--- config.mk ---
export PLATFORM = ihp-sg13g2
export DESIGN_NAME = manycore_link_buffer
export DESIGN_NICKNAME = d
export VERILOG_FILES = /design/src/rtl/manycore_link_buffer.sv
export SDC_FILE = /design/constraint.sdc
export NUM_CORES = 1
export LEC_CHECK = 0
export BUFFER_PORTS_ARGS = -buffer_cell sg13g2_buf_2
export CELL_PAD_IN_SITES_DETAIL_PLACEMENT = 0
export CELL_PAD_IN_SITES_GLOBAL_PLACEMENT = 2
export CORE_MARGIN = 20
export CORE_UTILIZATION = 40
export CTS_BUF_LIST = sg13g2_buf_2 sg13g2_buf_4 sg13g2_buf_8
export CTS_CLUSTER_SIZE = 6
export DETAILED_ROUTE_END_ITERATION = 12
export GPL_TIMING_DRIVEN = 0
export PLACE_DENSITY = 0.84
export RECOVER_POWER = 100
export SLEW_MARGIN = 20
export SYNTH_ARGS = -nofsm -noshare
export SYNTH_HDL_FRONTEND = slang
export SYNTH_SLANG_ARGS = --single-unit
--- constraint.sdc ---
create_clock -name clock -period 1.65 [get_ports clock]
set_input_delay 0.2475 -clock clock [delete_from_list [all_inputs] [get_ports clock]]
set_output_delay 0.2475 -clock clock [all_outputs]
set_load 0.02 [all_outputs]
--- src/rtl/manycore_link_buffer.sv ---
// manycore_link_buffer: credit-flow link FIFO between two mesh routers, with an
// output-side packet tracker (HEADER / SIZE / PAYLOAD) and a sticky overflow flag.
// Optional delivery statistics are compiled in with MANYCORE_LINK_STATS_EN.
//
// Handshake: a flit moves upstream->buffer on a rising edge where rx_i and
// credit_o are both 1; it moves buffer->downstream on a rising edge where tx_o
// and credit_i are both 1. credit_o and tx_o depend only on registered state.
module manycore_link_buffer #(
    parameter int FLIT_WIDTH = 16,
    parameter int DEPTH      = 4
) (
    input  logic                  clock,
    input  logic                  reset,
    input  logic                  rx_i,
    input  logic [FLIT_WIDTH-1:0] data_i,
    output logic                  credit_o,
    output logic                  tx_o,
    output logic [FLIT_WIDTH-1:0] data_o,
    input  logic                  credit_i,
    output logic                  pkt_busy_o,
    output logic                  overflow_o,
    output logic [31:0]           flit_count_o,
    output logic [15:0]           pkt_count_o,
    output logic [1:0]            fsm_state_o
);

    localparam int AW = $clog2(DEPTH);
    localparam logic [AW:0] OCC_FULL = (AW + 1)'(DEPTH);

    typedef enum logic [1:0] {
        HEADER  = 2'd0,
        SIZE    = 2'd1,
        PAYLOAD = 2'd2
    } pkt_state_e;

    logic [FLIT_WIDTH-1:0] mem [DEPTH];
    logic [AW-1:0]         wr_ptr_q, rd_ptr_q;
    logic [AW:0]           occ_q, occ_d;
    logic                  overflow_q;
    pkt_state_e            state_q, state_d;
    logic [FLIT_WIDTH-1:0] remaining_q, remaining_d;
    logic                  push, pop;

    assign credit_o    = (occ_q < OCC_FULL);
    assign tx_o        = (occ_q != '0);
    assign data_o      = tx_o ? mem[rd_ptr_q] : '0;
    assign push        = rx_i & credit_o;
    assign pop         = tx_o & credit_i;
    assign pkt_busy_o  = (state_q != HEADER);
    assign overflow_o  = overflow_q;
    assign fsm_state_o = state_q;

    // Flit storage: written on push only, deliberately not reset.
    always_ff @(posedge clock) begin
        if (push) begin
            mem[wr_ptr_q] <= data_i;
        end
    end

    // Occupancy next-state: simultaneous push and pop cancel out.
    always_comb begin
        occ_d = occ_q;
        case ({push, pop})
            2'b10:   occ_d = occ_q + 1'b1;
            2'b01:   occ_d = occ_q - 1'b1;
            default: occ_d = occ_q;
        endcase
    end

    // Pointers wrap naturally at DEPTH (power of two); overflow is sticky.
    always_ff @(posedge clock or negedge reset) begin
        if (!reset) begin
            wr_ptr_q   <= '0;
            rd_ptr_q   <= '0;
            occ_q      <= '0;
            overflow_q <= 1'b0;
        end else begin
            if (push) wr_ptr_q <= wr_ptr_q + 1'b1;
            if (pop)  rd_ptr_q <= rd_ptr_q + 1'b1;
            occ_q      <= occ_d;
            overflow_q <= overflow_q | (rx_i & ~credit_o);
        end
    end

    // Packet tracker next-state: advances only on a pop.
    always_comb begin
        state_d     = state_q;
        remaining_d = remaining_q;
        if (pop) begin
            case (state_q)
                HEADER: state_d = SIZE;
                SIZE: begin
                    remaining_d = data_o;
                    state_d     = (data_o == '0) ? HEADER : PAYLOAD;
                end
                PAYLOAD: begin
                    remaining_d = remaining_q - 1'b1;
                    if (remaining_q == FLIT_WIDTH'(1)) state_d = HEADER;
                end
                default: state_d = HEADER;
            endcase
        end
    end

    // Packet tracker registers.
    always_ff @(posedge clock or negedge reset) begin
        if (!reset) begin
            state_q     <= HEADER;
            remaining_q <= '0;
        end else begin
            state_q     <= state_d;
            remaining_q <= remaining_d;
        end
    end

`ifdef MANYCORE_LINK_STATS_EN
    logic        pkt_end;
    logic [31:0] flit_cnt_q;
    logic [15:0] pkt_cnt_q;

    // A packet ends on a zero-size SIZE pop or on the last PAYLOAD pop.
    assign pkt_end = pop && (((state_q == SIZE) && (data_o == '0)) ||
                             ((state_q == PAYLOAD) && (remaining_q == FLIT_WIDTH'(1))));

    // Wrapping delivery counters.
    always_ff @(posedge clock or negedge reset) begin
        if (!reset) begin
            flit_cnt_q <= '0;
            pkt_cnt_q  <= '0;
        end else begin
            if (pop)     flit_cnt_q <= flit_cnt_q + 1'b1;
            if (pkt_end) pkt_cnt_q  <= pkt_cnt_q + 1'b1;
        end
    end

    assign flit_count_o = flit_cnt_q;
    assign pkt_count_o  = pkt_cnt_q;
`else
    assign flit_count_o = '0;
    assign pkt_count_o  = '0;
`endif

endmodule

Word-level counts from Yosys, hierarchy flattened
Memories as Yosys holds them, arrays and structs flattened.
Index checks and enable logic that the tools add are counted.
{ "totals": {"n_memories": 1, "in_bits": 20, "ff_bits": 26, "word_cells": 40, "ramBits": 64} }
{ "mem_list": {"columns": ["name", "words", "width", "read_ports", "rd_ports_with_merged_regs", "write_ports", "line_no", "source"], "rows": [
  ["mem", 4, 16, 1, 0, 1, "36", "logic [FLIT_WIDTH-1:0] mem [DEPTH];"]
]} }
{ "classes": {"n_mux": 8, "n_eq_ne": 6, "reduce_logical": 8, "n_lt_le_gt_ge": 1, "n_bitwise": 5, "n_addsub": 5} }
{ "ops": {"columns": ["cell", "count"], "rows": [
  ["16-bit case mux with 2 select lines", 1],
  ["16-bit by 1-bit == test with 1-bit output, second input constant", 1],
  ["16-bit logical NOT", 1],
  ["16-bit two-way mux", 1],
  ["16-bit by 1-bit subtractor with 16-bit output, second input constant", 1],
  ["2-bit case mux with 3 select lines", 1],
  ["3-bit case mux with 2 select lines", 1],
  ["2-bit nonzero test", 3],
  ["2-bit by 1-bit adder with 2-bit output, second input constant", 2],
  ["2-bit by 1-bit == test with 1-bit output, second input constant", 2],
  ["2-bit == test, second input constant", 2],
  ["2-bit two-way mux", 2],
  ["2-bit AND reduction", 2],
  ["3-bit by 1-bit adder with 3-bit output, second input constant", 1],
  ["1-bit AND", 3],
  ["3-bit < comparator, second input constant", 1],
  ["3-bit nonzero test", 1],
  ["3-bit by 1-bit subtractor with 3-bit output, second input constant", 1],
  ["2-bit logical NOT", 1],
  ["1-bit two-way mux", 2],
  ["2-bit inequality test, second input constant", 1],
  ["1-bit NOT", 1],
  ["1-bit bitwise OR", 1]
]} }

Logic depth before layout (Yosys ltp)
Gate-level depths: netlist (run 1).
{ "logic_depth": {"ltp_word": 5, "ltp_mapped": 9, "depth_no_buf": 6} }

Worst setup path before layout (run 1)
No wires, ideal clock.
{ "synth_path": {"path_type": "reg2reg", "start": "register rd_ptr_q[0]", "end": "register state_q[1], in the netlist fsm_state_o[1]", "setup_time_ns": 0.119, "path_buffers": 2, "stages_incl_launch_ff": 8, "required_time_ns": 1.531, "period_less_slack_ns": 1.159, "path_slack_ns": 0.491, "arrival_ns": 1.040, "path_cell_list": "dfrbpq_1 buf_16 buf_16 mux4_1 nor4_1 nand4_1 nor2b_1 a21o_1"} }
{ "synth_between": {"elab_chain_cells": 5} }
{ "synth_lines": {"columns": ["element", "line_no", "source"], "rows": [
  ["start, declared", "37", "logic [AW-1:0] wr_ptr_q, rd_ptr_q;"],
  ["start signal, assigned", "79", "if (pop) rd_ptr_q <= rd_ptr_q + 1'b1;"],
  ["memory read 4 x 16 bit", null, null],
  ["16-bit two-way mux", "46", "assign data_o = tx_o ? mem[rd_ptr_q] : '0;"],
  ["16-bit logical NOT", "94", "state_d = (data_o == '0) ? HEADER : PAYLOAD;"],
  ["2-bit two-way mux", "94", null],
  ["2-bit case mux with 3 select lines", "90", "case (state_q)"],
  ["end signal, assigned", "111", "state_q <= state_d;"],
  ["end, declared", "40", "pkt_state_e state_q, state_d;"]
]} }
Every way passes these cells.
A chain may end at the register's enable or synchronous reset.

Worst setup path after layout (run 1)
Ends and elaborated chain as after synthesis.

==> results.json, run 1 <==
{
  "ios": 90,
  "regArea_um2": 4410,
  "multiInputGateArea_um2": 3380,
  "port_buffers": 40,
  "fmax_mhz": 638,
  "die_x_um": 187,
  "path_clk_slew_ns": 0.03,
  "core-area_um2": 21000,
  "grt_max_degree": 17,
  "ys.flop_type": "dfrbpq_1",
  "cp_top_family": "simple AND/OR/NAND/NOR gates",
  "synth_top_area_share_pct": 51.0,
  "drv_fanout": 1,
  "gr-total-overflow": 0,
  "initial_utilization_pct": 41.1,
  "die-area_um2": 35000,
  "rows": 38,
  "yosys_warnings": 1,
  "dieHeight_um": 187,
  "fillerInstances": 1218,
  "grt_util_all_layers_pct": 6.83,
  "vias": 3343,
  "cp_slowest_cell": "mux4_1",
  "fin_skew_ns": 0.00426,
  "drive_gt1_share_pct": 12.9,
  "route.detailed.drc": 0,
  "cts_hold_buf": 0,
  "place_congestion": 0.479,
  "status": "finished, violations left",
  "htreeDepth": 4,
  "hold_path_class": "input port to flip-flop",
  "grt_pass1_wl_um": 26400,
  "r2r_setup_slack_ns": 0.08,
  "drtAntennaViolNets": 0,
  "comb_power_share_pct": 39.2,
  "post_drt_wl_per_cell_um": 28.5,
  "cp-start-kind": "flip-flop",
  "clk_latency_ns": 0.23,
  "worstSetupPathType": "flip-flop to flip-flop",
  "cts_root_buf": "buf_8",
  "min_period_ns": 1.57,
  "ys_seq_elements": 90,
  "drt_iter0_drc": 126,
  "detail_route.first_pass.iterations": 4,
  "viasPerCell": 5.46,
  "p_leak_nw": 723,
  "n_tap_cell": 0,
  "cts_tree": "done",
  "tightest_slew_ns": 0.368,
  "grt_antenna_before_repair": 0,
  "diodes": 0,
  "path_cells": "buf_16 > buf_8 > buf_8 > buf_8 > mux4_1 > nor4_1 > nand4_1 > nor2b_1 > a21o_1",
  "grt_setup_unrepaired": "false",
  "max_stage_delay_ns": 0.28,
  "hpwl_um": 13900,
  "grt_pass1_vias": 3581,
  "fin_crit_sh_pct": 94.9,
  "seqPwrFrac_pct": 47.7,
  "drv_cap": 0,
  "cp_max_fo": 8,
  "cp.required_ns": 1.76,
  "setup_slack_ns": 0.0835,
  "cts_buffer_depth": 2,
  "synthToLayoutAreaGrowth_pct": 19.8,
  "violations": "max-fanout violations",
  "p_sw_mw": 3.01,
  "synthCells": 417,
  "cp-end-kind": "flip-flop",
  "final-hold-violation-count": 0,
  "synth_seq_area_share_pct": 51.0,
  "p_int_mw": 7.11,
  "syn_area_per_cell_um2": 20.7,
  "sw_frac_of_total_pct": 29.7,
  "synth_area_leader_cell": "dfrbpq_1",
  "crit_arrival_ns": 1.68,
  "critical_path_buf_inv_count": 4,
  "synth_area_leaders": "dfrbpq_1 51%, mux2_1 14%, mux4_1 7.1%",
  "clockPowerShare_pct": 13.1,
  "placed_cell_area_um2": 9950,
  "drv_slew": 0,
  "relSlewSlack_pct": 85.3,
  "crit_top_cell": "buf_8",
  "dp_slack_ns": -0.662,
  "ir_worst_vdd_v": 0.00707,
  "cts_buffers": 17,
  "final-setup-viol-count": 0,
  "nNetsFinal": 628,
  "place_inst": 587,
  "netlist_area_um2": 8640,
  "cts.sinks": 90,
  "power_density_nw_per_um2": 976,
  "synth.distinct_cells": 39,
  "setup_tns_ns": 0,
  "fin_cells": 612,
  "drt_wl_total_um": 17400,
  "final_area_um2": 10400
}
[metal layers]
metal / GRT usage, % / wire length [um]
Metal2: 17.3 / 9830
Metal3: 10.8 / 7440
Metal4: 0.0130 / 167
Metal5: 0 / 0
[placed cells by master, fill, tap and decap left out, types with 2 or more instances in the layout]
master,netlist,layout
dfrbpq_1,90,89
buf_1,50,88
mux2_1,65,65
tiehi,1,64
tielo,1,48
o21ai_1,34,34
buf_2,8,33
buf_8,8,25
and2_1,19,19
nor2_1,19,19
inv_1,11,16
mux4_1,16,16
a21oi_1,13,13
nand2_1,9,9
a22oi_1,9,9
nor3_1,6,6
nand4_1,6,6
nand3_1,6,6
buf_4,5,5
xnor2_1,5,5
nor2b_1,5,5
a21o_1,4,4
nor4_2,2,4
nor4_1,6,4
nor3_2,3,3
xor2_1,2,2
[flip-flops by register name, indices dropped and copies added, names as in the netlist]
signal,flops
occ_q,3
wr_ptr_q,2
remaining_q,16
rd_ptr_q,2
mem,64
overflow_o,1
fsm_state_o,2
[layout make-up]
class	instances	share of cell area (%)
Sequential cell	90	42.6
Multi-Input combinational cell	240	32.7
Tie cell	112	7.85
Buffer	73	6.87
Timing Repair Buffer	62	5.15
Clock buffer	17	3.87
Inverter	12	0.701
Clock inverter	6	0.315
[synthesized netlist by cell type (all sizes together), types with 8 or more instances]
library cell  count
o21ai            34
mux2             65
buf              73
dfrbpq           90
nor2             20
inv              12
mux4             16
nand2             9
a21oi            13
nor3              9
nor4              8
a22oi             9
and2             20
[power by group through the flow]
stage          combinational, mW  sequential, mW  clock (mW)
2_1_floorplan               2.88            4.72           0
3_3_place_gp                3.86            4.81           0
3_5_place_dp                4.03            4.85           0
4_1_cts                     4.09            4.82        1.36
5_1_grt                     4.33            4.89        1.43
6_report                    3.96            4.82        1.33
[stage by stage]
stage	power [mW]	hold slack, ns	utilization [%]
after CTS	10.3	0.218	49.6
final	10.1	0.235	49.2
after global routing	10.7	0.219	49.2
after detailed placement	8.88	0.281	47.3
after global placement	8.67	0.272	46.6
after floorplan	7.60	0.270	-
[final timing paths]
kind                             startpoint        endpoint  cells past startpoint
max in group asynchronous             reset     rd_ptr_q[1]                      3
worst max register to register  rd_ptr_q[0]  fsm_state_o[1]                      9
worst min register to register   overflow_o      overflow_o                      1
worst min-delay path             data_i[12]      mem[3][12]                      2
min in group asynchronous             reset      overflow_o                      2
worst max-delay path            rd_ptr_q[0]  fsm_state_o[1]                      9
[cells by family (layout without fill, tap and decap cells)]
group	Yosys count	in the layout	synth area share [%]
xor+xnor	7	7	1.18
buf+inv	85	170	9.93
simple gates	90	90	10.0
other cells	2	112	0.168
mux	81	81	20.7
flops	90	90	51.0
compound gates	62	62	6.99
[what timing repair did]
item / CTS / global route
pin swaps: 1 / 2
gates resized for setup: 8 / 6
setup endpoints to repair: 22 / 8
setup buffers: 1 / 1
(Power assumes the default switching activity.)
==> run 2, diff against run 1 <==
- CORE_UTILIZATION: 40 -> 25
- PLACE_DENSITY: 0.84 -> 0.57
- SLEW_MARGIN: 20 -> not set
==> run 2 against run 1 <==
- the run still ends with max-fanout violations unresolved
- largest power group unchanged
- clock power hardly changed
- final cell count is 0.49% higher
- via count is 0.96% lower
- fmax is 0.18% higher
- setup slack better by 0.0028 ns
- core utilization is 18 points lower
- flip-flop and latch count stayed put
- critical path depth is 2 lower
- sequential power hardly changed
- clock-buffer cell count stayed put
- non-clock buffer count is 3 higher
- final area is 1.5% higher
- critical path type is now flip-flop to output pin
==> results.json, run 2 (synthesized netlist as in run 1, its figures left out) <==
{
  "crit_arrival_ns": 1.32,
  "drv_slew": 0,
  "reg_top3": "mem x64, remaining_q x16, occ_q x3",
  "status": "finished, violations left",
  "path_cells": "buf_16 > buf_8 > buf_16 > buf_16 > mux4_1 > and2_1 > buf_2",
  "htreeDepth": 4,
  "diodes": 0,
  "final-setup-viol-count": 0,
  "final-hold-violation-count": 0,
  "die-area_um2": 51000,
  "vias": 3311,
  "grt_pass1_vias": 3660,
  "gr-total-overflow": 0,
  "grt_util_all_layers_pct": 5.11,
  "synthToLayoutAreaGrowth_pct": 21.6,
  "cp-end-kind": "output pin",
  "ir_worst_vdd_v": 0.00868,
  "power_density_nw_per_um2": 986,
  "fin_crit_sh_pct": 94.8,
  "place_congestion": 0.525,
  "placed_cell_area_um2": 9950,
  "drt_wl_total_um": 19100,
  "drtAntennaViolNets": 0,
  "n_tap_cell": 0,
  "dp_slack_ns": -0.761,
  "cp-start-kind": "flip-flop",
  "whs_ns": 0.230,
  "cp_max_fo": 8,
  "rows": 48,
  "max_stage_delay_ns": 0.31,
  "detail_route.first_pass.iterations": 4,
  "p_leak_nw": 1500,
  "final_util_pct": 31.2,
  "grt_max_degree": 17,
  "die_x_um": 226,
  "initial_utilization_pct": 25.6,
  "drv_cap": 0,
  "relSlewSlack_pct": 84.1,
  "grt_antenna_before_repair": 0,
  "dieHeight_um": 226,
  "total_power_mw": 10.4,
  "cts_buffers": 17,
  "setup_slack_ns": 0.0863,
  "hpwl_um": 15100,
  "r2r_cells": 10,
  "largest_reg_flops": 64,
  "worstSetupPathType": "flip-flop to output pin",
  "post_drt_wl_per_cell_um": 31.0,
  "violations": "max-fanout violations",
  "final_common_cell": "dfrbpq_1",
  "hold_path_depth": 2,
  "ios": 90,
  "core-area_um2": 33700,
  "fin_skew_ns": 0.00370,
  "cts_hold_buf": 0,
  "tightest_slew_ns": 0.399,
  "viasPerCell": 5.38,
  "cts.sinks": 90,
  "drt_iter0_drc": 134,
  "cp_slowest_cell": "mux4_1",
  "drv_fanout": 1,
  "fmax_mhz": 640,
  "port_buffers": 40,
  "cp.required_ns": 1.40,
  "cts_tree": "done",
  "drive_gt1_share_pct": 13.8,
  "min_period_ns": 1.56,
  "cts_root_buf": "buf_8",
  "crit_top_cell": "buf_16",
  "largest-register": "mem",
  "layout_common_cells": "89 x dfrbpq_1, 88 x buf_1, 65 x mux2_1, 64 x tiehi, 48 x tielo",
  "final_area_um2": 10500,
  "cts_buffer_depth": 2,
  "grt_pass1_wl_um": 28300,
  "route.detailed.drc": 0,
  "nNetsFinal": 631,
  "hold_path_class": "input port to flip-flop",
  "path_clk_slew_ns": 0.03,
  "clk_latency_ns": 0.23
}
run 2: timing repair:
| action | 4_1_cts | 5_1_grt |
|---|---|---|
| setup buffers | 5 | 0 |
| endpoints found under the hold margin | 0 | 0 |
| pin swaps | 1 | 3 |
| setup endpoints to repair | 23 | 6 |
| gates resized for setup | 12 | 10 |
run 2: cell type report:
type                            instances  area [um^2]
Timing Repair Buffer                   65          602
Tie cell                              112          813
Clock inverter                          6         32.7
Buffer                                 73          767
Multi-Input combinational cell        240         3410
Clock buffer                           17          401
Sequential cell                        90         4410
Inverter                               12         72.6
Fill cell                            2230        23200
run 2: stage by stage:
| stage | instances | setup TNS [ns] |
|---|---|---|
| global placement | 567 | 0 |
| global route | 615 | -0.000965 |
| finish | 615 | 0 |
| detailed placement | 587 | -5.63 |
| floorplan | 527 | 0 |
| CTS | 615 | 0 |
run 2: where the power goes:
group / total (mW) / switching, mW / internal (mW)
sequential: 4.81 / 0.408 / 4.40
clock: 1.33 / 0.572 / 0.761
combinational: 4.21 / 2.14 / 2.07
total: 10.4 / 3.12 / 7.24
run 2: worst max-delay path: cells and delay by family (launching register included):
kind	cells	cell delay (ns)
flip-flops	1	0.20
multiplexers	1	0.31
AND/OR/NAND/NOR	1	0.11
buffers and inverters	5	0.45
run 2: worst paths after layout:
path	from	to	slack, ns
max	rd_ptr_q[0]	data_o[4]	0.09
min	data_i[13]	mem[3][13]	0.23
max reg2reg	rd_ptr_q[0]	fsm_state_o[1]	0.11
min reg2reg	overflow_o	overflow_o	0.28
max in group asynchronous	reset	rd_ptr_q[1]	0.96
min in group asynchronous	reset	remaining_q[11]	0.37
run 2: layer usage:
| metal | wire length, um | vias to the layer above | share of wire [%] | GRT usage, % |
|---|---|---|---|---|
| Metal3 | 8450 | 16 | 44 | 8.34 |
| Metal1 | - | 1801 | - | - |
| Metal2 | 10600 | 1494 | 55 | 12.5 |
| Metal5 | 0 | - | 0 | 0 |
| Metal4 | 68 | 0 | 0.36 | 0 |
==> run 3, diff against run 2 <==
- BUFFER_PORTS_ARGS: -buffer_cell sg13g2_buf_2 -> not set
- DONT_BUFFER_PORTS: not set -> 1
- PLACE_DENSITY: 0.57 -> 0.53
==> run 3 against run 2 <==
- the flow still finishes with violations (max-fanout violations)
- setup slack better by 0.022 ns
- power down 2.7%
- clock power is essentially flat
- combinational power is 7.4% lower
- sequential power is essentially flat
- sequential share of layout area is 1.8 points higher
- final area fell by 4.1%
- highest routed layer unchanged
==> results.json, run 3 (synthesized netlist as in run 1, its figures left out) <==
{
  "cts.sinks": 90,
  "drv_cap": 0,
  "crit_top_cell": "buf_16",
  "worstReg2RegStart": "rd_ptr_q[0]",
  "cts_buffers": 17,
  "reg2reg_to": "fsm_state_o[1]",
  "largest_reg_flops": 64,
  "final-hold-violation-count": 0,
  "route.detailed.drc": 0,
  "grt_pass1_wl_um": 28300,
  "crit_arrival_ns": 1.66,
  "p_int_mw": 7.01,
  "detail_route.first_pass.iterations": 4,
  "fmax_mhz": 649,
  "largest-register": "mem",
  "sw_frac_of_total_pct": 30.4,
  "dieHeight_um": 226,
  "grt_setup_unrepaired": "false",
  "path_clk_slew_ns": 0.03,
  "cp_top_family": "simple AND/OR/NAND/NOR gates",
  "layout_common_cells": "89 x dfrbpq_1, 65 x mux2_1, 64 x tiehi, 62 x buf_1, 48 x tielo",
  "violations": "max-fanout violations",
  "total_power_mw": 10.1,
  "drt_iter0_drc": 140,
  "viasPerCell": 5.60,
  "cts_root_buf": "buf_8",
  "cp_slowest_cell": "mux4_1",
  "critical_path_buf_inv_count": 4,
  "core-area_um2": 33700,
  "drt_wl_total_um": 19500,
  "grt_max_degree": 27,
  "diodes": 0,
  "htreeDepth": 4,
  "port_buffers": 0,
  "seqPwrFrac_pct": 47.9,
  "worstSetupPathType": "flip-flop to flip-flop",
  "comb_power_share_pct": 38.7,
  "drtAntennaViolNets": 0,
  "drv_slew": 0,
  "final-setup-viol-count": 0,
  "p_sw_mw": 3.07,
  "whs_ns": 0.116,
  "min_period_ns": 1.54,
  "nNetsFinal": 584,
  "path_cells": "buf_16 > buf_8 > buf_16 > buf_16 > mux4_1 > nor4_1 > nand4_1 > nor2b_2 > a21o_1",
  "wl_metal4_um": 175,
  "cts_tree": "done",
  "ir_worst_vdd_v": 0.00658,
  "die_x_um": 226,
  "gr-total-overflow": 0,
  "cp_max_fo": 8,
  "power_density_nw_per_um2": 1000,
  "grt_antenna_before_repair": 0,
  "status": "finished, violations left",
  "synthToLayoutAreaGrowth_pct": 16.6,
  "grt_pass1_vias": 3392,
  "tightest_slew_ns": 0.353,
  "fin_skew_ns": 0.00359,
  "relSlewSlack_pct": 85.9,
  "place_congestion": 0.533,
  "reg_top3": "mem x64, remaining_q x16, occ_q x3",
  "wl_metal3_um": 9020,
  "rows": 48,
  "fin_crit_sh_pct": 93.4,
  "clockPowerShare_pct": 13.4,
  "max_stage_delay_ns": 0.29,
  "initial_utilization_pct": 25.6,
  "wl_metal2_um": 10300,
  "cp.required_ns": 1.77,
  "hpwl_um": 15100,
  "n_tap_cell": 0,
  "vias": 3178,
  "clk_latency_ns": 0.23,
  "hold_path_class": "input port to asynchronous set/reset pin",
  "drv_fanout": 1,
  "cp-end-kind": "flip-flop",
  "final_util_pct": 29.9,
  "cp-start-kind": "flip-flop",
  "cts_buffer_depth": 2,
  "post_drt_wl_per_cell_um": 34.4,
  "die-area_um2": 51000,
  "drive_gt1_share_pct": 10.6,
  "final_common_cell": "dfrbpq_1",
  "p_leak_nw": 1530,
  "grt_util_all_layers_pct": 5.21,
  "ios": 90,
  "r2r_setup_slack_ns": 0.11,
  "r2r_cells": 9
}
run 3: cell count changes in the layout (fill, tap and decap cells not counted), sizes merged:
cell / change
buf: -47
run 3: how the worst max path moves through the flow:
| stage | startpoint | to | cells past startpoint |
|---|---|---|---|
| after floorplan | rd_ptr_q[0] | fsm_state_o[1] | 7 |
| after global placement | rd_ptr_q[0] | fsm_state_o[1] | 7 |
| after detailed placement | rd_ptr_q[0] | fsm_state_o[1] | 9 |
| after CTS | rd_ptr_q[0] | data_o[9] | 6 |
| after global routing | rd_ptr_q[1] | fsm_state_o[1] | 8 |
| final | rd_ptr_q[0] | fsm_state_o[1] | 9 |
run 3: worst register-to-register path, stage by stage, from the launching register on:
cell,delay [ns]
dfrbpq_2,0.20
buf_16,0.08
buf_8,0.10
buf_16,0.09
buf_16,0.08
mux4_1,0.29
nor4_1,0.17
nand4_1,0.17
nor2b_2,0.13
a21o_1,0.11
run 3: cell type report:
class | instances | area (um^2)
clock inverters | 6 | 32.7
plain buffers | 73 | 767
tie cells | 112 | 813
multi-input cells | 240 | 3380
flip-flops and latches | 90 | 4410
inverters | 12 | 70.8
repair buffers | 18 | 203
clock buffers | 17 | 401
fillers | 2221 | 23600
run 3: timing repair:
| action | 4_1_cts | 5_1_grt |
|---|---|---|
| resized for setup | 13 | 8 |
| hold buffers | 0 | 0 |
| pin swaps | 2 | 1 |
| hold endpoints to repair | 0 | 0 |
| setup buffers | 1 | 1 |
| setup endpoints to repair | 25 | 26 |
run 3: power groups by stage:
stage / Sequential, mW / Clock, mW / Combinational (mW)
finish: 4.83 / 1.35 / 3.90
global placement: 4.85 / 0 / 3.72
detailed placement: 4.87 / 0 / 3.85
floorplan: 4.72 / 0 / 2.88
CTS: 4.84 / 1.40 / 3.95
global route: 4.92 / 1.47 / 4.26
run 3: metal layers:
metal	GRT usage [%]	vias up	part of all wire, %
Metal4	0	0	0.90
Metal1	-	1699	-
Metal2	12.6	1447	53
Metal3	8.62	32	46
Metal5	0	-	0
run 3: through the flow:
step                      TNS [ns]  setup slack [ns]  instance area (um^2)  cells
final                            0             0.108                 10100    568
after global routing             0           0.00170                 10100    568
after CTS                        0           0.00767                 10100    567
after detailed placement     -6.08            -0.825                  9560    543
after global placement           0            0.0764                  9440    527
after floorplan                  0             0.491                  9440    527
